--- src/rtl/counter_arbiter.sv ---
// Round-robin arbiter that lends one shared W-bit up-counter to NREQ requesters,
// each for its own latched duration, followed by a one-cycle done pulse.
module counter_arbiter #(
    parameter int NREQ = 4,
    parameter int W    = 4
) (
    input  logic              clk,
    input  logic              reset,
    input  logic [NREQ-1:0]   req,
    input  logic [NREQ*W-1:0] dur,
    output logic [NREQ-1:0]   grant,
    output logic [W-1:0]      count,
    output logic              busy,
    output logic [NREQ-1:0]   done
);
    localparam int LW = $clog2(NREQ);

    typedef enum logic [1:0] {IDLE, RUN, DONE} state_t;

    state_t          state_q, state_d;
    logic [NREQ-1:0] grant_q, grant_d;
    logic [NREQ-1:0] done_q, done_d;
    logic [W-1:0]    count_q, count_d;
    logic [W-1:0]    dlat_q, dlat_d;
    logic [LW-1:0]   last_q, last_d;

    logic [W-1:0]    dur_arr [NREQ];
    logic [LW-1:0]   win_idx;
    logic            win_found;
    logic [LW:0]     cand_sum;
    logic [LW-1:0]   cand;

    genvar gi;
    generate
        for (gi = 0; gi < NREQ; gi++) begin : g_dur
            assign dur_arr[gi] = dur[gi*W +: W];
        end
    endgenerate

    // Scan upward from the requester after the last owner, wrapping at NREQ.
    always_comb begin
        win_idx   = '0;
        win_found = 1'b0;
        cand_sum  = '0;
        cand      = '0;
        for (int k = 1; k <= NREQ; k++) begin
            cand_sum = {1'b0, last_q} + (LW+1)'(k);
            if (cand_sum >= (LW+1)'(NREQ))
                cand_sum = cand_sum - (LW+1)'(NREQ);
            cand = cand_sum[LW-1:0];
            if (!win_found && req[cand]) begin
                win_found = 1'b1;
                win_idx   = cand;
            end
        end
    end

    always_comb begin
        state_d = state_q;
        grant_d = grant_q;
        done_d  = '0;
        count_d = count_q;
        dlat_d  = dlat_q;
        last_d  = last_q;
        unique case (state_q)
            IDLE: begin
                count_d = '0;
                grant_d = '0;
                if (win_found) begin
                    grant_d = NREQ'(1) << win_idx;
                    dlat_d  = dur_arr[win_idx];
                    last_d  = win_idx;
                    state_d = RUN;
                end
            end
            RUN: begin
                // Abort wins over terminal; pointer stays on the aborted owner.
                if (!req[last_q]) begin
                    state_d = IDLE;
                    grant_d = '0;
                    count_d = '0;
                end else if (count_q == dlat_q - W'(1)) begin
                    state_d = DONE;
                    grant_d = '0;
                    done_d  = NREQ'(1) << last_q;
                end else begin
                    count_d = count_q + W'(1);
                end
            end
            DONE: begin
                state_d = IDLE;
                grant_d = '0;
                count_d = '0;
            end
            default: begin
                state_d = IDLE;
                grant_d = '0;
                count_d = '0;
            end
        endcase
    end

    always_ff @(posedge clk) begin
        if (!reset) begin
            state_q <= IDLE;
            grant_q <= '0;
            done_q  <= '0;
            count_q <= '0;
            dlat_q  <= '0;
            last_q  <= LW'(NREQ-1);
        end else begin
            state_q <= state_d;
            grant_q <= grant_d;
            done_q  <= done_d;
            count_q <= count_d;
            dlat_q  <= dlat_d;
            last_q  <= last_d;
        end
    end

    assign grant = grant_q;
    assign done  = done_q;
    assign count = count_q;
    assign busy  = (state_q == RUN);
endmodule

--- config.mk ---
export PLATFORM = ihp-sg13g2
export DESIGN_NAME = counter_arbiter
export DESIGN_NICKNAME = d
export VERILOG_FILES = /design/src/rtl/counter_arbiter.sv
export SDC_FILE = /design/constraint.sdc
export NUM_CORES = 1
export LEC_CHECK = 0
export BUFFER_PORTS_ARGS = -buffer_cell sg13g2_buf_1
export CAP_MARGIN = 40
export CELL_PAD_IN_SITES_DETAIL_PLACEMENT = 1
export CELL_PAD_IN_SITES_GLOBAL_PLACEMENT = 1
export CORE_MARGIN = 20
export CORE_UTILIZATION = 41
export CTS_CLUSTER_SIZE = 7
export DETAILED_ROUTE_END_ITERATION = 10
export GPL_TIMING_DRIVEN = 0
export PLACE_DENSITY = 0.86
export SETUP_SLACK_MARGIN = 0.1
export SKIP_CTS_REPAIR_TIMING = 1
export SYNTH_ARGS = -nofsm -noshare
export SYNTH_HDL_FRONTEND = slang
export SYNTH_SLANG_ARGS = --single-unit
--- constraint.sdc ---
create_clock -name clk -period 1.3 [get_ports clk]
set_input_delay 0.195 -clock clk [delete_from_list [all_inputs] [get_ports clk]]
set_output_delay 0.195 -clock clk [all_outputs]
set_load 0.05 [all_outputs]
--- ihp-sg13g2_excerpts/config.mk ---
# Excerpt of ihp-sg13g2/config.mk
# A value set with ?= is a default, which the design's own settings replace.
export DONT_USE_CELLS += \
sg13g2_lgcp_1 \
sg13g2_sighold \
sg13g2_slgcp_1 \
sg13g2_dfrbp_2
export IO_PLACER_V ?= Metal2
export IO_PLACER_H ?= Metal3
export MIN_ROUTING_LAYER    ?= Metal2
export MAX_ROUTING_LAYER    ?= Metal5
--- ihp-sg13g2_excerpts/tech.lef ---
# Excerpt of ihp-sg13g2/lef/sg13g2_tech.lef
LAYER Metal2
  TYPE ROUTING ;
  DIRECTION VERTICAL ;
  PITCH 0.48 ;
  WIDTH 0.20 ;
END Metal2
LAYER Metal3
  TYPE ROUTING ;
  DIRECTION HORIZONTAL ;
  PITCH 0.42 ;
  WIDTH 0.20 ;
END Metal3
LAYER Metal4
  TYPE ROUTING ;
  DIRECTION VERTICAL ;
  PITCH 0.48 ;
  WIDTH 0.20 ;
END Metal4
LAYER Metal5
  TYPE ROUTING ;
  DIRECTION HORIZONTAL ;
  PITCH 0.42 ;
  WIDTH 0.20 ;
END Metal5
# Excerpt of ihp-sg13g2/lef/sg13g2_stdcell.lef
SITE CoreSite
  CLASS CORE ;
  SIZE 0.48 BY 3.78 ;
END CoreSite
--- ihp-sg13g2_excerpts/setRC.tcl ---
# Excerpt of ihp-sg13g2/setRC.tcl
# Resistance in kohm and capacitance in pF, per um of wire. Final timing uses extracted values instead.
set_layer_rc -layer Metal2 -resistance 2.53519E-03 -capacitance 1.69121E-04
set_layer_rc -layer Metal3 -resistance 1.54329E-03 -capacitance 1.82832E-04
set_layer_rc -layer Metal4 -resistance 6.31424E-04 -capacitance 1.66454E-04
set_layer_rc -layer Metal5 -resistance 6.84051E-04 -capacitance 8.57431E-05
set_wire_rc -signal -resistance 2.07259E-03 -capacitance 1.73072E-04
set_wire_rc -clock -resistance 2.48603E-03 -capacitance 1.44812E-04
--- ihp-sg13g2_excerpts/cells.lib ---
/* Excerpt of the cell library that the flow read, with its values unchanged. It holds, for a
   selection of cell families, the type with the most total area after synthesis of run 1. It also
   covers part of the worst setup path after layout of run 1. Some of that path's arcs have their
   delay table, in full. Where several tables fit an arc's edges, the slowest sets its delay; tables
   that set no delay on this path are left out. The other tables are samples, cut to their first
   index points. Other cells, attributes and tables are omitted. */
/* ihp-sg13g2/lib/sg13g2_stdcell_typ_1p20V_25C.lib */
library (sg13g2_stdcell_typ_1p20V_25C) {
  delay_model : table_lookup;
  capacitive_load_unit (1,pf);
  leakage_power_unit : "1pW";
  time_unit : "1ns";
  voltage_unit : "1V";
  nom_temperature : 25;
  nom_voltage : 1.2;
  operating_conditions (sg13g2_stdcell_typ_1p20V_25C) {
    process : 1;
    temperature : 25;
    voltage : 1.2;
  }
  lu_table_template (TIMING_DELAY_7x7ds1) {
    variable_1 : input_net_transition;
    variable_2 : total_output_net_capacitance;
  }
  power_lut_template (passive_POWER_7x1ds1) {
    variable_1 : input_transition_time;
  }
  cell (sg13g2_a21oi_1) {
    area : 9.072;
    cell_leakage_power : 114.477;
    pin (Y) {
      direction : "output";
      function : "!((A1*A2)+B1)";
    }
    pin (A1) {
      direction : "input";
      capacitance : 0.00301392;
    }
    pin (A2) {
      direction : "input";
      capacitance : 0.00304949;
    }
    pin (B1) {
      direction : "input";
      capacitance : 0.00287829;
    }
  }
  cell (sg13g2_a221oi_1) {
    area : 14.5152;
    pin (Y) {
      direction : "output";
      function : "!((A1*A2)+(B1*B2)+C1)";
      timing () {
        related_pin : "C1";
        timing_sense : negative_unate;
        timing_type : combinational;
        when : "(!A1 * !A2 * B1 * !B2)";
        cell_rise (TIMING_DELAY_7x7ds1) {
          index_1 ("0.0186, 0.0966, 0.174, 0.3294, 0.6408, 1.263, 2.5074");
          index_2 ("0.001, 0.0234, 0.039, 0.0648, 0.108, 0.18, 0.3");
          values ( \
            "0.0608354, 0.227885, 0.341697, 0.529318, 0.843513, 1.36626, 2.23792", \
            "0.0892334, 0.26018, 0.37449, 0.563122, 0.87719, 1.40026, 2.27207", \
            "0.109292, 0.292247, 0.406441, 0.594483, 0.909389, 1.43285, 2.30499", \
            "0.137198, 0.353747, 0.473468, 0.66322, 0.977477, 1.50082, 2.3732", \
            "0.175883, 0.451569, 0.591102, 0.796462, 1.11776, 1.64131, 2.51338", \
            "0.228116, 0.588272, 0.763505, 1.01112, 1.37087, 1.91693, 2.78838", \
            "0.29925, 0.771963, 1.00366, 1.3207, 1.76815, 2.39893, 3.33436" \
          );
        }
      }
    }
    pin (A1) {
      direction : "input";
      capacitance : 0.00296655;
    }
    pin (A2) {
      direction : "input";
      capacitance : 0.00300247;
    }
    pin (B1) {
      direction : "input";
      capacitance : 0.00292453;
    }
    pin (B2) {
      direction : "input";
      capacitance : 0.00302059;
    }
    pin (C1) {
      direction : "input";
      capacitance : 0.0028559;
    }
  }
  cell (sg13g2_and2_1) {
    area : 9.072;
    pin (X) {
      direction : "output";
      function : "(A*B)";
      timing () {
        related_pin : "B";
        timing_sense : positive_unate;
        timing_type : combinational;
        cell_rise (TIMING_DELAY_7x7ds1) {
          index_1 ("0.0186, 0.0966, 0.174, 0.3294, 0.6408, 1.263, 2.5074");
          index_2 ("0.001, 0.0234, 0.039, 0.0648, 0.108, 0.18, 0.3");
          values ( \
            "0.0708644, 0.139707, 0.183297, 0.254913, 0.374553, 0.573992, 0.906072", \
            "0.101782, 0.171414, 0.21506, 0.286705, 0.406499, 0.60576, 0.938076", \
            "0.12286, 0.19369, 0.237393, 0.309169, 0.428788, 0.628273, 0.960245", \
            "0.153264, 0.226618, 0.270243, 0.341977, 0.461873, 0.661303, 0.993491", \
            "0.194895, 0.275986, 0.319144, 0.390797, 0.510158, 0.709518, 1.04161", \
            "0.249501, 0.343695, 0.388548, 0.460117, 0.57928, 0.778562, 1.11102", \
            "0.321032, 0.436225, 0.485923, 0.559083, 0.679413, 0.879465, 1.2122" \
          );
        }
      }
    }
    pin (A) {
      direction : "input";
      capacitance : 0.00254256;
    }
    pin (B) {
      direction : "input";
      capacitance : 0.00253612;
    }
  }
  cell (sg13g2_dfrbpq_1) {
    area : 48.9888;
    cell_leakage_power : 510.516;
    pin (Q) {
      direction : "output";
      function : "IQ";
    }
    pin (CLK) {
      direction : "input";
      capacitance : 0.00276968;
      internal_power () {
        rise_power (passive_POWER_7x1ds1) {
          index_1 ("0.0186, 0.0966");
          values ( \
            "0.0110468, 0.0106605" \
          );
        }
      }
    }
    pin (D) {
      direction : "input";
      capacitance : 0.00141962;
    }
    pin (RESET_B) {
      direction : "input";
      capacitance : 0.00508666;
    }
    ff (IQ,IQN) {
      clear : "RESET_B'";
      clocked_on : "CLK";
      next_state : "D";
    }
  }
  cell (sg13g2_inv_1) {
    area : 5.4432;
    pin (Y) {
      direction : "output";
      function : "!(A)";
      timing () {
        related_pin : "A";
        timing_sense : negative_unate;
        timing_type : combinational;
        cell_rise (TIMING_DELAY_7x7ds1) {
          index_1 ("0.0186, 0.0966, 0.174, 0.3294, 0.6408, 1.263, 2.5074");
          index_2 ("0.001, 0.0234, 0.039, 0.0648, 0.108, 0.18, 0.3");
          values ( \
            "0.0205647, 0.0848969, 0.128137, 0.199515, 0.318905, 0.518173, 0.849492", \
            "0.0398334, 0.127379, 0.172342, 0.243951, 0.363448, 0.563548, 0.894211", \
            "0.0494593, 0.16103, 0.211237, 0.285953, 0.405855, 0.604919, 0.93662", \
            "0.06145, 0.213087, 0.276414, 0.363301, 0.491278, 0.693125, 1.02497", \
            "0.0755205, 0.288689, 0.374069, 0.487653, 0.64212, 0.86334, 1.20383", \
            "0.0904964, 0.386189, 0.508826, 0.663145, 0.869187, 1.1435, 1.52963", \
            "0.103076, 0.507299, 0.680755, 0.904929, 1.19043, 1.56201, 2.05537" \
          );
        }
      }
    }
    pin (A) {
      direction : "input";
      capacitance : 0.00286745;
    }
  }
  cell (sg13g2_mux2_1) {
    area : 18.144;
    cell_leakage_power : 246.339;
    pin (X) {
      direction : "output";
      function : "(!S*A0)+(S*A1)";
    }
    pin (A0) {
      direction : "input";
      capacitance : 0.00278055;
    }
    pin (A1) {
      direction : "input";
      capacitance : 0.00288461;
    }
    pin (S) {
      direction : "input";
      capacitance : 0.00505031;
    }
  }
  cell (sg13g2_o21ai_1) {
    area : 9.072;
    cell_leakage_power : 126.64;
    pin (Y) {
      direction : "output";
      function : "!((A1+A2)*B1)";
    }
    pin (A1) {
      direction : "input";
      capacitance : 0.00337155;
    }
    pin (A2) {
      direction : "input";
      capacitance : 0.0033406;
    }
    pin (B1) {
      direction : "input";
      capacitance : 0.00320963;
    }
  }
}
# Word level (Yosys, flattened, before mapping)
# Cells that the tools add are included.
dict set report word_totals {
  output_inout_bits 13
  wordCells 77
  regBits 20
  input_bits 22
}
dict set report op_classes {
  bitwise_logic 1
  shifts 2
  muxes 33
  addsub 10
  reduce_logical 11
  magnitude_cmp 10
  n_eq_ne 4
}
# op count
set op_table {}
lappend op_table {{2-bit two-way mux} 11}
lappend op_table {{4-bit two-way mux} 5}
lappend op_table {{3-bit greater-or-equal comparator, second input constant} 5}
lappend op_table {{2-bit by 3-bit < comparator with 1-bit output, second input constant} 5}
lappend op_table {{1-bit binary-select mux with 2-bit select} 5}
lappend op_table {{1-bit two-way mux} 9}
lappend op_table {{4-bit binary-select mux with 2-bit select} 1}
lappend op_table {{4-bit case mux with 2 select lines} 1}
lappend op_table {{1-bit by 2-bit << shifter with 4-bit output, first input constant} 2}
lappend op_table {{2-bit by 1-bit subtractor with 2-bit output, second input constant} 4}
lappend op_table {{2-bit by 2-bit adder with 3-bit output, second input constant} 2}
lappend op_table {{4-bit by 1-bit adder with 4-bit output, second input constant} 1}
lappend op_table {{4-bit == test} 1}
lappend op_table {{2-bit case mux with 2 select lines} 1}
lappend op_table {{2-bit AND reduction} 2}
lappend op_table {{4-bit AND reduction} 1}
lappend op_table {{4-bit by 1-bit subtractor with 4-bit output, second input constant} 1}
lappend op_table {{2-bit by 1-bit adder with 3-bit output, second input constant} 1}
lappend op_table {{2-bit by 3-bit adder with 3-bit output, second input constant} 1}
lappend op_table {{1-bit logical AND} 3}
lappend op_table {{1-bit zero test} 3}
lappend op_table {{3-bit by 2-bit inequality test with 1-bit output, second input constant} 1}
lappend op_table {{2-bit inverter with 3-bit output} 1}
lappend op_table {{3-bit AND reduction} 1}
lappend op_table {{3 further kinds} 3}

# Logic depth before layout (Yosys ltp)
# Gate-level depths: netlist of run 1.
dict set report depth {
  word_depth 19
  depth_mapped 7
}

# Least setup slack after synthesis of run 1
# OpenSTA, ideal clock, no wires.
dict set report synth_timing {
  path_kind {flip-flop to flip-flop}
  start {reg state_q[0]}
  end {reg grant_q[0], in the netlist grant[0]}
  path_slack_ns 0.047
  stages_incl_launch_ff 5
  n_path_buf 0
  period_less_slack_ns 1.253
  t_arrival_ns 1.135
  path_cell_list {dfrbpq_1 nor2b_1 nand3_1 nor2_1 a21o_1}
}
dict set report synth_via {
  elab_chain_len 2
  word_cells_on_any_way 4
}
# item line
set synth_lines {}
lappend synth_lines {{start: declaration} 20} ;# state_t state_q, state_d;
lappend synth_lines {{start signal: assignment} 112} ;# state_q <= state_d;
lappend synth_lines {{2-bit by 1-bit == test with 1-bit output *} n/a}
lappend synth_lines {{net busy} 13} ;# output logic busy,
lappend synth_lines {{4-bit case mux with 2 select lines or 3-bit by 2-bit inequality test with 1-bit output (tied branches)} n/a}
lappend synth_lines {{end signal: assignment} 113} ;# grant_q <= grant_d;
lappend synth_lines {{end: declaration} 21} ;# logic [NREQ-1:0] grant_q, grant_d;
# Mark *: on every way through the listed nets, which the timed path passes. The rest lies on a longest branch.
# A chain may end at the register's enable or synchronous reset.

# Worst setup path after layout of run 1
dict set report layout_timing {
  start {reg dlat_q[1]}
  end {reg done_q[0], in the netlist done[0]}
}
dict set report layout_via {
  elab_chain_len 3
}
# item line
set layout_lines {}
lappend layout_lines {{start: declaration} 24} ;# logic [W-1:0] dlat_q, dlat_d;
lappend layout_lines {{start signal: assignment} 116} ;# dlat_q <= dlat_d;
lappend layout_lines {{4-bit by 1-bit subtractor with 4-bit output} 82} ;# end else if (count_q == dlat_q - W'(1)) begin
lappend layout_lines {{4-bit == test} 82}
lappend layout_lines {{4-bit AND reduction (no source line)} n/a}
lappend layout_lines {{end signal: assignment} 114} ;# done_q <= done_d;
lappend layout_lines {{end: declaration} 22} ;# logic [NREQ-1:0] done_q, done_d;
# Every way passes these cells.

# Use of the excerpt's cells after synthesis of run 1
# cell_type count total_area_um2
set synth_cells_by_type {}
lappend synth_cells_by_type {dfrbpq_1 20 979.8}
lappend synth_cells_by_type {o21ai_1 14 127.0}
lappend synth_cells_by_type {a21oi_1 10 90.7}
lappend synth_cells_by_type {mux2_1 5 90.7}
lappend synth_cells_by_type {inv_1 14 76.2}
lappend synth_cells_by_type {a221oi_1 5 72.6}
lappend synth_cells_by_type {and2_1 2 18.1}
lappend synth_cells_by_type {{other types (20)} 64 705.8}
lappend synth_cells_by_type {total 134 2161.0}

# Worst setup path after layout of run 1, arc by arc
# Extracted parasitics: loads include the wires, and delays are computed at the effective capacitance, not at the whole load.
dict set report layout_path_start {
  path_kind {flip-flop to flip-flop}
  launch_clock_arrival_ns 0.1880
}
# cell_type pins edges wire_delay_in_ns input_slew_ns fanout output_load_pF cell_delay_ns out_arrival_ns
set layout_arcs {}
lappend layout_arcs {dfrbpq_2 CLK->Q rise->rise 0.0000 0.0438 5 0.0258 0.2183 0.4063}
lappend layout_arcs {xor2_1 B->X rise->rise 0.0001 0.0637 1 0.0084 0.1358 0.5422}
lappend layout_arcs {mux2_1 S->X rise->fall 0.0001 0.0954 1 0.0073 0.1901 0.7325}
lappend layout_arcs {a221oi_1 C1->Y fall->rise 0.0001 0.0462 1 0.0040 0.0938 0.8264}
lappend layout_arcs {buf_2 A->X rise->rise 0.0000 0.1212 3 0.0225 0.1347 0.9611}
lappend layout_arcs {nand2_1 B->Y rise->fall 0.0004 0.0582 4 0.0176 0.1212 1.0827}
lappend layout_arcs {inv_1 A->Y fall->rise 0.0002 0.1113 2 0.0073 0.0675 1.1504}
lappend layout_arcs {and2_1 B->X rise->rise 0.0001 0.0528 1 0.0025 0.0889 1.2394}
dict set report layout_path_end {
  t_arrival_ns 1.2395
  required_ns 1.3718
  path_slack_ns 0.1324
}

==> impl_results.md, run 1 <==
- Metal4 wire length: approximately 36 um
- Worst vdd ir: 0.00598 V
- Clock network fraction of total power: between 15 and 20%
- Starting DRT DRC Count: 52
- Switching pwr: 0.362 mW
- Starting Density: 44.1%
- Sequential share of power: 57.4%
- Worst-skew pair later-pin latency: roughly 0.19 ns
- Placed cell area: 2570 um^2
- Place WS: -0.180 ns
- DRC: 0
- First-pass GRT wire length: between 7000 and 8000 um
- Clock Sinks: 20
- # Taps: 0
- Synth area leaders: dfrbpq_1 45%, o21ai_1 5.9%, a21oi_1 4.2%
- CP Class: reg2reg
- Hold Startpoint: dur[5]
- Startpoint Class: register
- CTS buffer count: 5
- Layout fillers: 368
- Post-Syn Area: approximately 2200 um^2
- Clock Tree Root: buf_4
- Multi-input gate area: 1040 um^2
- Synthesized instance count: 134
- Count leader, synth: dfrbpq_1
- Final Slew Violations: 0
- Number of global-route vias before repair: 1151
- Max-Cap Viols: 0
- Full die area: around 13000 um^2
- Sequential fraction of the synthesis area: 45.3%
- Final Skew: 0.00622 ns
- Worst r2r path cells: 7
- Fin area: 2910 um^2
- Top cell type's share of synthesized area: a little under half
- # placed instances: 190
- Core ar.: 4900 um^2
- Critical path endpoint category: register
- Reg2Reg Launch Point: dlat_q[1]$_SDFFE_PN0P_
- Power per Cell Area: 551 nW/um^2
- Slew @ Worst Pin: around 0.23 ns
- Via-to-Cell Ratio: 5.36
- WL final: 5060 um
- GRT Util Overall: 5.30%
- Critical Path Fanout Max: 5
- FF+latch count, synth: 20
- Mean post-synth cell area: 16.1 um^2
- DR WL Metal3: 2060 um
- Biggest area consumer among synthesized cells: dfrbpq_1
- Arr. time, crit path: 1.24 ns
- Post-synth top flop: dfrbpq_1
- Final net count: between 200 and 250
- Drt pass-1 iters: 4
- Share of cells above drive strength 1: 11.0%
- Die Y: 113 um
- Pint: 1.24 mW
- Std cell rows: 18
- Initial antenna violation count: 0
- Setup ws final: 0.132 ns
- GPL Wtd Cong: 0.556
- RSZ-0062 raised after global routing: true
- Routed len/inst: around 23 um
- Final cell count without fillers: between 200 and 250
- F_max: 0.856 GHz
- CTS tree: done
- Final hold viol count: 0
- H-tree depth: 2
- Hold EP: dlat_q[1]$_SDFFE_PN0P_
- P&R area growth vs syn: 34.7%
- Period minus WS final: roughly 1.2 ns
- Distinct cell type count after synthesis: 27
- Detail Placement HPWL: about 3800 um
- Clock slew at reported path FFs: 0.04 ns
- Leakage: 112 nW
- CTS Buffer Depth: 2
- Ys Warns: 1
- Via count: 1174
- Max-fanout violation count: 0
- Wl on Metal2: 2960 um
- Worst slew margin: 90.7%
- IO Pins: 35
- Worst r2r dst: done[0]$_SDFF_PP0_
- Status: finished, final reports clean
- Setup Viol. Count Final: 0
- Congestion Overflow GR: 0
- Sequential cell area: 991 um^2
- Die W: 113 um
- Largest net degree at the start of global routing: 9
- Diodes inserted: 0
- Min-delay worst type: in2reg
- Number of port buffers: 34
- FF-to-FF setup slack: 0.13 ns
- Final ANT Viol Nets: 0
- WP data required: ~1.4 ns
- Switching Share: 22.5%
- Final period util: 89.8%
- WHS Path Cells: 3
- Commonest cells in the netlist: 20 x dfrbpq_1, 14 x inv_1, 14 x o21ai_1, 12 x nor2_1, 10 x a21oi_1
- Comb pwr share: 23.3%
[per-stage QoR]
stage	util, %	TNS [ns]	total power, mW	hold WS [ns]
after floorplan	-	0	1.15	0.308
after global placement	52.1	0	1.21	0.296
after detailed placement	52.6	-0.900	1.23	0.302
after CTS	54.5	-0.485	1.54	0.233
after global routing	59.4	0	1.67	0.229
final	59.4	0	1.60	0.229
[per-layer routing]
metal / track usage, % / share of wire, % / up-vias
Metal5: 0 / 0 / -
Metal4: 0 / 0.71 / 0
Metal3: 7.73 / 41 / 9
Metal2: 14.4 / 59 / 531
Metal1: - / - / 634
[worst max path at each step]
stage / startpoint / endpoint / slack, ns / depth (start not counted)
5_1_grt: count[3]$_SDFFE_PN0N_ / done[0]$_SDFF_PP0_ / 0.07 / 7
4_1_cts: last_q[0]$_SDFFE_PN1P_ / dlat_q[1]$_SDFFE_PN0P_ / -0.12 / 8
2_1_floorplan: count[3]$_SDFFE_PN0N_ / done[0]$_SDFF_PP0_ / 0.13 / 7
3_3_place_gp: req[3] / dlat_q[1]$_SDFFE_PN0P_ / 0.03 / 8
3_5_place_dp: req[3] / dlat_q[1]$_SDFFE_PN0P_ / -0.18 / 9
6_report: dlat_q[1]$_SDFFE_PN0P_ / done[0]$_SDFF_PP0_ / 0.13 / 7
[registers in the layout (all words and copies together) (netlist names)]
signal and count:
done 4, grant 4, count 4, last_q 2, state_q 2, dlat_q 4
[layout make-up]
| cell class | instances | area share [%] |
|---|---|---|
| Inverter | 14 | 2.68 |
| Sequential cell | 20 | 34.0 |
| Buffer | 4 | 2.62 |
| Multi-Input combinational cell | 95 | 35.8 |
| Tie cell | 20 | 4.99 |
| Timing Repair Buffer | 58 | 16.6 |
| Clock buffer | 8 | 3.24 |
[critical path, stage by stage, from the launching register on]
cell and delay (ns):
dfrbpq_2 0.22, xor2_1 0.14, mux2_1 0.19, a221oi_1 0.09, buf_2 0.13, nand2_1 0.12, inv_1 0.07, and2_1 0.09
[kinds of logic after synthesis]
logic type | share of synthesized area (%)
AND/OR/NAND/NOR | 22.9
flip-flops | 45.3
multiplexers | 5.96
buffers and inverters | 7.05
XOR/XNOR | 2.02
AO/OA/AOI/OAI | 16.4
other | 0.336
[power by group through the flow]
stage	sequential [mW]	clock [mW]	combinational, mW
2_1_floorplan	0.942	0	0.210
3_3_place_gp	0.924	0	0.290
3_5_place_dp	0.927	0	0.306
4_1_cts	0.917	0.315	0.308
5_1_grt	0.923	0.340	0.409
6_report	0.920	0.310	0.374
[cells in the final DEF, fill, tap and decap left out, drive strengths merged]
cell    instances
a21o            5
a21oi          10
a221oi          5
and2            2
and3            1
and4            6
buf            70
dfrbpq         20
inv            14
mux2            5
mux4            1
nand2           5
nand2b          3
nand3           3
nand3b          1
nor2           12
nor2b           6
nor3            6
o21ai          14
or2             3
or3             4
tiehi          20
xnor2           1
xor2            2
No activity file was read; power rests on OpenSTA's default activity.
==> run 2, diff against run 1 <==
- CELL_PAD_IN_SITES_DETAIL_PLACEMENT: 1 -> default
- CELL_PAD_IN_SITES_GLOBAL_PLACEMENT: 1 -> default
- CORE_UTILIZATION: 41 -> 53
- CTS_CLUSTER_SIZE: 7 -> 8
- PLACE_DENSITY: 0.86 -> 0.87
==> impl_results.md, run 2 (same netlist as run 1, synthesis figures left out) <==
- Status: finished, final reports clean (unchanged)
- WP data required: 1.35 ns (was 1.37 ns)
- Final Skew: 0.00215 ns (was 0.00622 ns)
- Min-delay worst type: in2reg (unchanged)
- Number of port buffers: 34 (unchanged)
- WL final: 4500 um (was 5060 um)
- FF-to-FF setup slack: 0.06 ns (was 0.13 ns)
- WP buf/inv: 3 (was 2)
- Share of cells above drive strength 1: 10.7% (was 11.0%)
- CTS buffer count: 5 (unchanged)
- Period minus WS final: 1.24 ns (was 1.17 ns)
- IO Pins: 35 (unchanged)
- Most frequent cell on the critical path: buf_16
- DRC: 0 (unchanged)
- Slowest cell on crit path: dfrbpq_2 (unchanged)
- Die Y: 104 um (was 113 um)
- Commonest cells after routing, fill and taps aside: 55 x buf_1, 20 x tiehi, 14 x o21ai_1, 14 x dfrbpq_1, 13 x inv_1 (was 58 x buf_1, 20 x tiehi, 14 x o21ai_1, 14 x dfrbpq_1, 13 x inv_1)
- First-pass GRT wire length: 6360 um (was 7340 um)
- RSZ-0062 raised after global routing: true (unchanged)
- Critical path endpoint category: register (unchanged)
- Power after layout: 1.52 mW (was 1.60 mW)
- Starting Density: 56.4% (was 44.1%)
- CTS Buffer Depth: 2 (unchanged)
- Core ar.: 3830 um^2 (was 4900 um^2)
- Largest net degree at the start of global routing: 9 (unchanged)
- Worst vdd ir: 0.00377 V (was 0.00598 V)
- Arr. time, crit path: 1.29 ns (was 1.24 ns)
- Clock slew at reported path FFs: 0.06 ns (was 0.04 ns)
- Clock Tree Root: buf_2 (was buf_4)
- Worst r2r dst: dlat_q[1]$_SDFFE_PN0P_ (was done[0]$_SDFF_PP0_)
- Final net count: 235 (was 240)
- Max-fanout violation count: 0 (unchanged)
- # Taps: 0 (unchanged)
- Max-Cap Viols: 0 (unchanged)
- Setup TNS: 0 ns (unchanged)
- Via count: 1125 (was 1174)
- Worst r2r path cells: 8 (was 7)
- Slowest stage delay, CP: 0.22 ns (about the same)
- Full die area: 10800 um^2 (was 12700 um^2)
- Critical Path Fanout Max: 6 (was 5)
- Congestion Overflow GR: 0 (unchanged)
- Leakage: 80.6 nW (was 112 nW)
- Starting DRT DRC Count: 73 (was 52)
- Placed cell area: 2570 um^2 (unchanged)
- Final hold viol count: 0 (unchanged)
- Startpoint Class: register (unchanged)
- F_max: 0.808 GHz (was 0.856 GHz)
- Critical path, cell by cell: nor2b_2 > o21ai_1 > nand3_1 > buf_4 > buf_16 > buf_16 > mux2_1 > a221oi_1 (was xor2_1 > mux2_1 > a221oi_1 > buf_2 > nand2_1 > inv_1 > and2_1)
- Routed len/inst: 21.0 um (was 23.1 um)
- Die W: 104 um (was 113 um)
- Initial antenna violation count: 0 (unchanged)
- Critical path's top delay family: compound AO/OA/AOI/OAI gates (was flip-flops)
- Metal4 wire length: 114 um (was 36 um)
- Final period util: 95.2% (was 89.8%)
- Post-layout util: 74.3% (was 59.4%)
- P&R area growth vs syn: 31.8% (was 34.7%)
- Drt pass-1 iters: 4 (unchanged)
- Worst-skew pair later-pin latency: 0.19 ns (about the same)
- Std cell rows: 16 (was 18)
- WHS Path Cells: 3 (unchanged)
- Diodes inserted: 0 (unchanged)
- GRT Util Overall: 5.40% (was 5.30%)
- Clock Sinks: 20 (unchanged)
- Reg2Reg Launch Point: last_q[0]$_SDFFE_PN1P_ (was dlat_q[1]$_SDFFE_PN0P_)
- Fin area: 2850 um^2 (was 2910 um^2)
- Wl on Metal2: 2510 um (was 2960 um)
- H-tree depth: 2 (unchanged)
- Power per Cell Area: 533 nW/um^2 (was 551 nW/um^2)
- GPL Wtd Cong: 0.577 (was 0.556)
- Via-to-Cell Ratio: 5.26 (was 5.36)
- DR WL Metal3: 1870 um (was 2060 um)
- Number of global-route vias before repair: 1014 (was 1151)
- CTS tree: done (unchanged)
- Setup Viol. Count Final: 0 (unchanged)
- Detail Placement HPWL: 3400 um (was 3810 um)
- Most common cell after layout, fill and taps aside: buf_1 (unchanged)
- Hold Startpoint: dur[6] (was dur[5])
- Final Slew Violations: 0 (unchanged)
- CP Class: reg2reg (unchanged)
- Hold EP: dlat_q[2]$_SDFFE_PN0P_ (was dlat_q[1]$_SDFFE_PN0P_)
- Worst slew margin: 90.9% (was 90.7%)
- Slew @ Worst Pin: 0.229 ns (was 0.232 ns)
- Final ANT Viol Nets: 0 (unchanged)
## run 2: routing by layer
metal   up-vias  track usage (%)  share of wire [%]
Metal1      620                -                  -
Metal2      481             13.9                 56
Metal3       24             8.31                 42
Metal4        0            0.137                2.5
Metal5        -                0                  0
## run 2: worst max-delay path by stage
stage	startpoint	slack, ns	to	depth (start not counted)
5_1_grt	last_q[0]$_SDFFE_PN1P_	-0.01	dlat_q[1]$_SDFFE_PN0P_	8
2_1_floorplan	count[3]$_SDFFE_PN0N_	0.13	done[0]$_SDFF_PP0_	7
4_1_cts	last_q[0]$_SDFFE_PN1P_	-0.14	dlat_q[1]$_SDFFE_PN0P_	8
3_3_place_gp	req[3]	0.01	dlat_q[1]$_SDFFE_PN0P_	8
3_5_place_dp	req[3]	-0.21	dlat_q[1]$_SDFFE_PN0P_	9
6_report	last_q[0]$_SDFFE_PN1P_	0.06	dlat_q[1]$_SDFFE_PN0P_	8
## run 2: cell type report
type | instances | area (um^2)
buffer | 4 | 76.2
multi-input combinational | 95 | 1050
fill | 164 | 983
inverter | 14 | 78.0
tie | 20 | 145
clock buffer | 8 | 67.1
sequential | 20 | 991
timing repair buffer | 53 | 439
## run 2: through the flow
step,std cells,worst slack (ns),hold WS [ns]
6_report,214,0.0626,0.228
5_1_grt,214,-0.0143,0.208
4_1_cts,198,-0.145,0.206
3_5_place_dp,190,-0.210,0.301
3_3_place_gp,187,0.0130,0.297
2_1_floorplan,153,0.128,0.308
## run 2: where the power goes
| group | switching (mW) | total (mW) | internal, mW |
|---|---|---|---|
| Sequential | 0.0279 | 0.915 | 0.887 |
| Combinational | 0.188 | 0.370 | 0.182 |
| Clock | 0.132 | 0.235 | 0.102 |
## run 2: tightest hold or removal path: cells and delay by family
| family | cells | cell delay [ns] |
|---|---|---|
| AO/OA/AOI/OAI | 2 | 0.14 |
| buffers and inverters | 1 | 0.06 |
==> run 3, diff against run 2 <==
- ABC_AREA: default -> 1
- CORE_UTILIZATION: 53 -> 54
==> impl_results.md, run 3 <==
- Max-Cap Viols: 0 (unchanged)
- Post-synthesis simple-gate area fraction: 38.0% (was 22.9%)
- GRT Util Overall: 5.99% (was 5.40%)
- Core ar.: 3980 um^2 (was 3830 um^2)
- Starting Density: 59.9% (was 56.4%)
- Worst setup endpoint: dlat_q[3]$_SDFFE_PN0P_ (was dlat_q[1]$_SDFFE_PN0P_)
- Worst-skew pair later-pin latency: 0.18 ns (was 0.19 ns)
- Ys Warns: 1 (unchanged)
- Top cell type's share of synthesized area: 41.2% (was 45.3%)
- Setup Viol. Count Final: 10 (was 0)
- Worst vdd ir: 0.0161 V (was 0.00377 V)
- Distinct cell type count after synthesis: 22 (was 27)
- Initial antenna violation count: 0 (unchanged)
- Top Usage Layer GRT: Metal2 (unchanged)
- Final Slew Violations: 0 (unchanged)
- Most common cell after layout, fill and taps aside: buf_1 (unchanged)
- DRC: 0 (unchanged)
- Power per Cell Area: 1030 nW/um^2 (was 533 nW/um^2)
- Final Skew: 0.00760 ns (was 0.00215 ns)
- Congestion Overflow GR: 0 (unchanged)
- Std cell rows: 16 (unchanged)
- Metal3 usage: 9.90% (was 8.31%)
- Share of cells above drive strength 1: 18.0% (was 10.7%)
- Commonest cells after routing, fill and taps aside: 54 x buf_1, 34 x nand2_1, 20 x tiehi (was 55 x buf_1, 20 x tiehi, 14 x o21ai_1, 14 x dfrbpq_1, 13 x inv_1)
- Critical path endpoint category: register (unchanged)
- FF-to-FF setup slack: -0.17 ns (was 0.06 ns)
- Layout fillers: 178 (was 164)
- Slew @ Worst Pin: 0.229 ns (about the same)
- Hold WS: 0.217 ns (was 0.228 ns)
- Final period util: 113% (was 95.2%)
- Worst r2r dst: dlat_q[3]$_SDFFE_PN0P_ (was dlat_q[1]$_SDFFE_PN0P_)
- First-pass GRT wire length: 7460 um (was 6360 um)
- Final cell count without fillers: 267 (was 214)
- # placed instances: 242 (was 190)
- Complex-gate fraction of the synthesized area: 8.77% (was 16.4%)
- Die W: 106 um (was 104 um)
- Routed len/inst: 18.3 um (was 21.0 um)
- CTS Buffer Depth: 2 (unchanged)
- Clock Tree Root: buf_2 (unchanged)
- Largest family of logic cells by synthesized area: simple AND/OR/NAND/NOR gates (unchanged)
- Via-to-Cell Ratio: 5.29 (was 5.26)
- Arr. time, crit path: 1.53 ns (was 1.29 ns)
- Max-fanout violation count: 0 (unchanged)
- Min-delay worst type: in2reg (unchanged)
- Synth area leaders: dfrbpq_1 41%, nand2_1 13%, nand3_1 7.2% (was dfrbpq_1 45%, o21ai_1 5.9%, a21oi_1 4.2%)
- Count leader, synth: nand2_1 (was dfrbpq_1)
- Number of port buffers: 34 (unchanged)
- Failing checks: setup timing
- H-tree depth: 2 (unchanged)
- Clock slew at reported path FFs: 0.06 ns (about the same)
- CP Class: reg2reg (unchanged)
- Worst slew margin: 90.8% (was 90.9%)
- CTS tree: done (unchanged)
- Synthesized instance count: 183 (was 134)
- Final hold viol count: 0 (unchanged)
- Reg2Reg Launch Point: last_q[0]$_SDFFE_PN1P_ (unchanged)
- Post-synth top flop: dfrbpq_1 (unchanged)
- Largest net degree at the start of global routing: 9 (unchanged)
- Sequential fraction of the synthesis area: 41.2% (was 45.3%)
- Final net count: 290 (was 235)
- Period minus WS final: 1.47 ns (was 1.24 ns)
- Drt pass-1 iters: 4 (unchanged)
- Post-Syn Area: 2380 um^2 (was 2160 um^2)
- Clock Sinks: 20 (unchanged)
- IO Pins: 35 (unchanged)
- Final ANT Viol Nets: 0 (unchanged)
- Via count: 1412 (was 1125)
- Startpoint Class: register (unchanged)
- Full die area: 11300 um^2 (was 10800 um^2)
- F_max: 0.682 GHz (was 0.808 GHz)
- GR Util Metal4: 0.0439% (was 0.137%)
- Die Y: 106 um (was 104 um)
- Worst r2r path cells: 14 (was 8)
- # Taps: 0 (unchanged)
- Detail Placement HPWL: 3650 um (was 3400 um)
- GPL Wtd Cong: 0.582 (was 0.577)
- Biggest area consumer among synthesized cells: dfrbpq_1 (unchanged)
- Starting DRT DRC Count: 52 (was 73)
- Diodes inserted: 0 (unchanged)
- Post-synthesis xor/xnor area fraction: 4.88% (was 2.02%)
- Commonest cells in the netlist: 43 x nand2_1, 20 x dfrbpq_1, 19 x nand3_1, 19 x nor2_1, 17 x a21oi_1 (was 20 x dfrbpq_1, 14 x inv_1, 14 x o21ai_1, 12 x nor2_1, 10 x a21oi_1)
- CTS buffer count: 5 (unchanged)
- Post-synthesis mux area share: 0% (was 5.96%)
- Number of global-route vias before repair: 1308 (was 1014)
- WL final: 4900 um (was 4500 um)
- Status: finished with violations (was finished, final reports clean)
- Critical path origin: last_q[0]$_SDFFE_PN1P_ (unchanged)
- WP data required: 1.37 ns (was 1.35 ns)
- GRT Metal2 Usage: 14.6% (was 13.9%)
- Critical Path Fanout Max: 7 (was 6)
- FF+latch count, synth: 20 (unchanged)
- RSZ-0062 raised after global routing: true (unchanged)
- Mean post-synth cell area: 13.0 um^2 (was 16.1 um^2)
- Leakage: 66.3 nW (was 80.6 nW)
- Setup ws final: -0.166 ns (was 0.0626 ns)
- P&R area growth vs syn: 35.9% (was 31.8%)
run 3: how the worst min path moves through the flow:
stage                      startpoint  slack, ns  cells past startpoint                     to
2_1_floorplan  last_q[0]$_SDFFE_PN1P_       0.33                      2     done[1]$_SDFF_PP0_
3_5_place_dp    grant[1]$_SDFFE_PN0P_       0.30                      2  grant[1]$_SDFFE_PN0P_
3_3_place_gp    grant[3]$_SDFFE_PN0P_       0.30                      2  grant[3]$_SDFFE_PN0P_
6_report                        reset       0.22                      3  grant[1]$_SDFFE_PN0P_
4_1_cts                         reset       0.21                      3  grant[1]$_SDFFE_PN0P_
5_1_grt                         reset       0.21                      3  grant[1]$_SDFFE_PN0P_
run 3: critical path, stage by stage (launching register included):
cell,delay [ns]
dfrbpq_2,0.22
buf_8,0.08
buf_16,0.07
xor2_1,0.14
nor2_2,0.08
buf_1,0.09
nor3_2,0.09
nand2_2,0.08
nand2_2,0.06
buf_1,0.09
nor2_2,0.05
nand2_1,0.04
nand3_1,0.09
nor2b_1,0.11
nor2b_1,0.05
run 3: logic make-up (layout without fill, tap and decap cells):
| kind of cell | count (synthesis) | after routing |
|---|---|---|
| DFF | 20 | 20 |
| xor gates and xnor gates | 8 | 8 |
| other | 1 | 20 |
| buffers and inverters | 21 | 86 |
| AOI/OAI and AO/OA | 23 | 23 |
| and+or+nand+nor | 110 | 110 |
run 3: cell type report:
type	instances	area, um^2	share of cell area, %
inverter	17	96.2	2.97
sequential	20	985	30.5
clock buffer	6	52.6	1.63
multi-input combinational	141	1320	40.7
tie	20	145	4.49
timing repair buffer	59	561	17.3
buffer	4	79.8	2.47
run 3: layer usage:
layer   vias up  share of wire, %  wire length (um)
Metal1      750                 -                 -
Metal2      618                50              2460
Metal3       44                45              2220
Metal4        0               4.5               221
Metal5        -                 0                 0
run 3: where the power goes:
part           switching (mW)  total (mW)  internal (mW)
registers              0.0502        1.07           1.02
logic                    1.09        2.07          0.977
clock network           0.120       0.205         0.0850
total                    1.26        3.34           2.08
run 3: through the flow:
stage / TNS [ns] / power (mW) / setup slack (ns) / utilization (%) / cell area [um^2]
after floorplan: 0 / 2.17 / 0.114 / - / 2520
after global placement: -0.205 / 2.41 / -0.0724 / 69.7 / 2770
after detailed placement: -2.91 / 2.48 / -0.367 / 70.8 / 2810
after CTS: -3.30 / 2.69 / -0.392 / 72.1 / 2870
after global routing: -2.68 / 3.58 / -0.318 / 81.3 / 3240
final: -1.10 / 3.34 / -0.166 / 81.3 / 3240
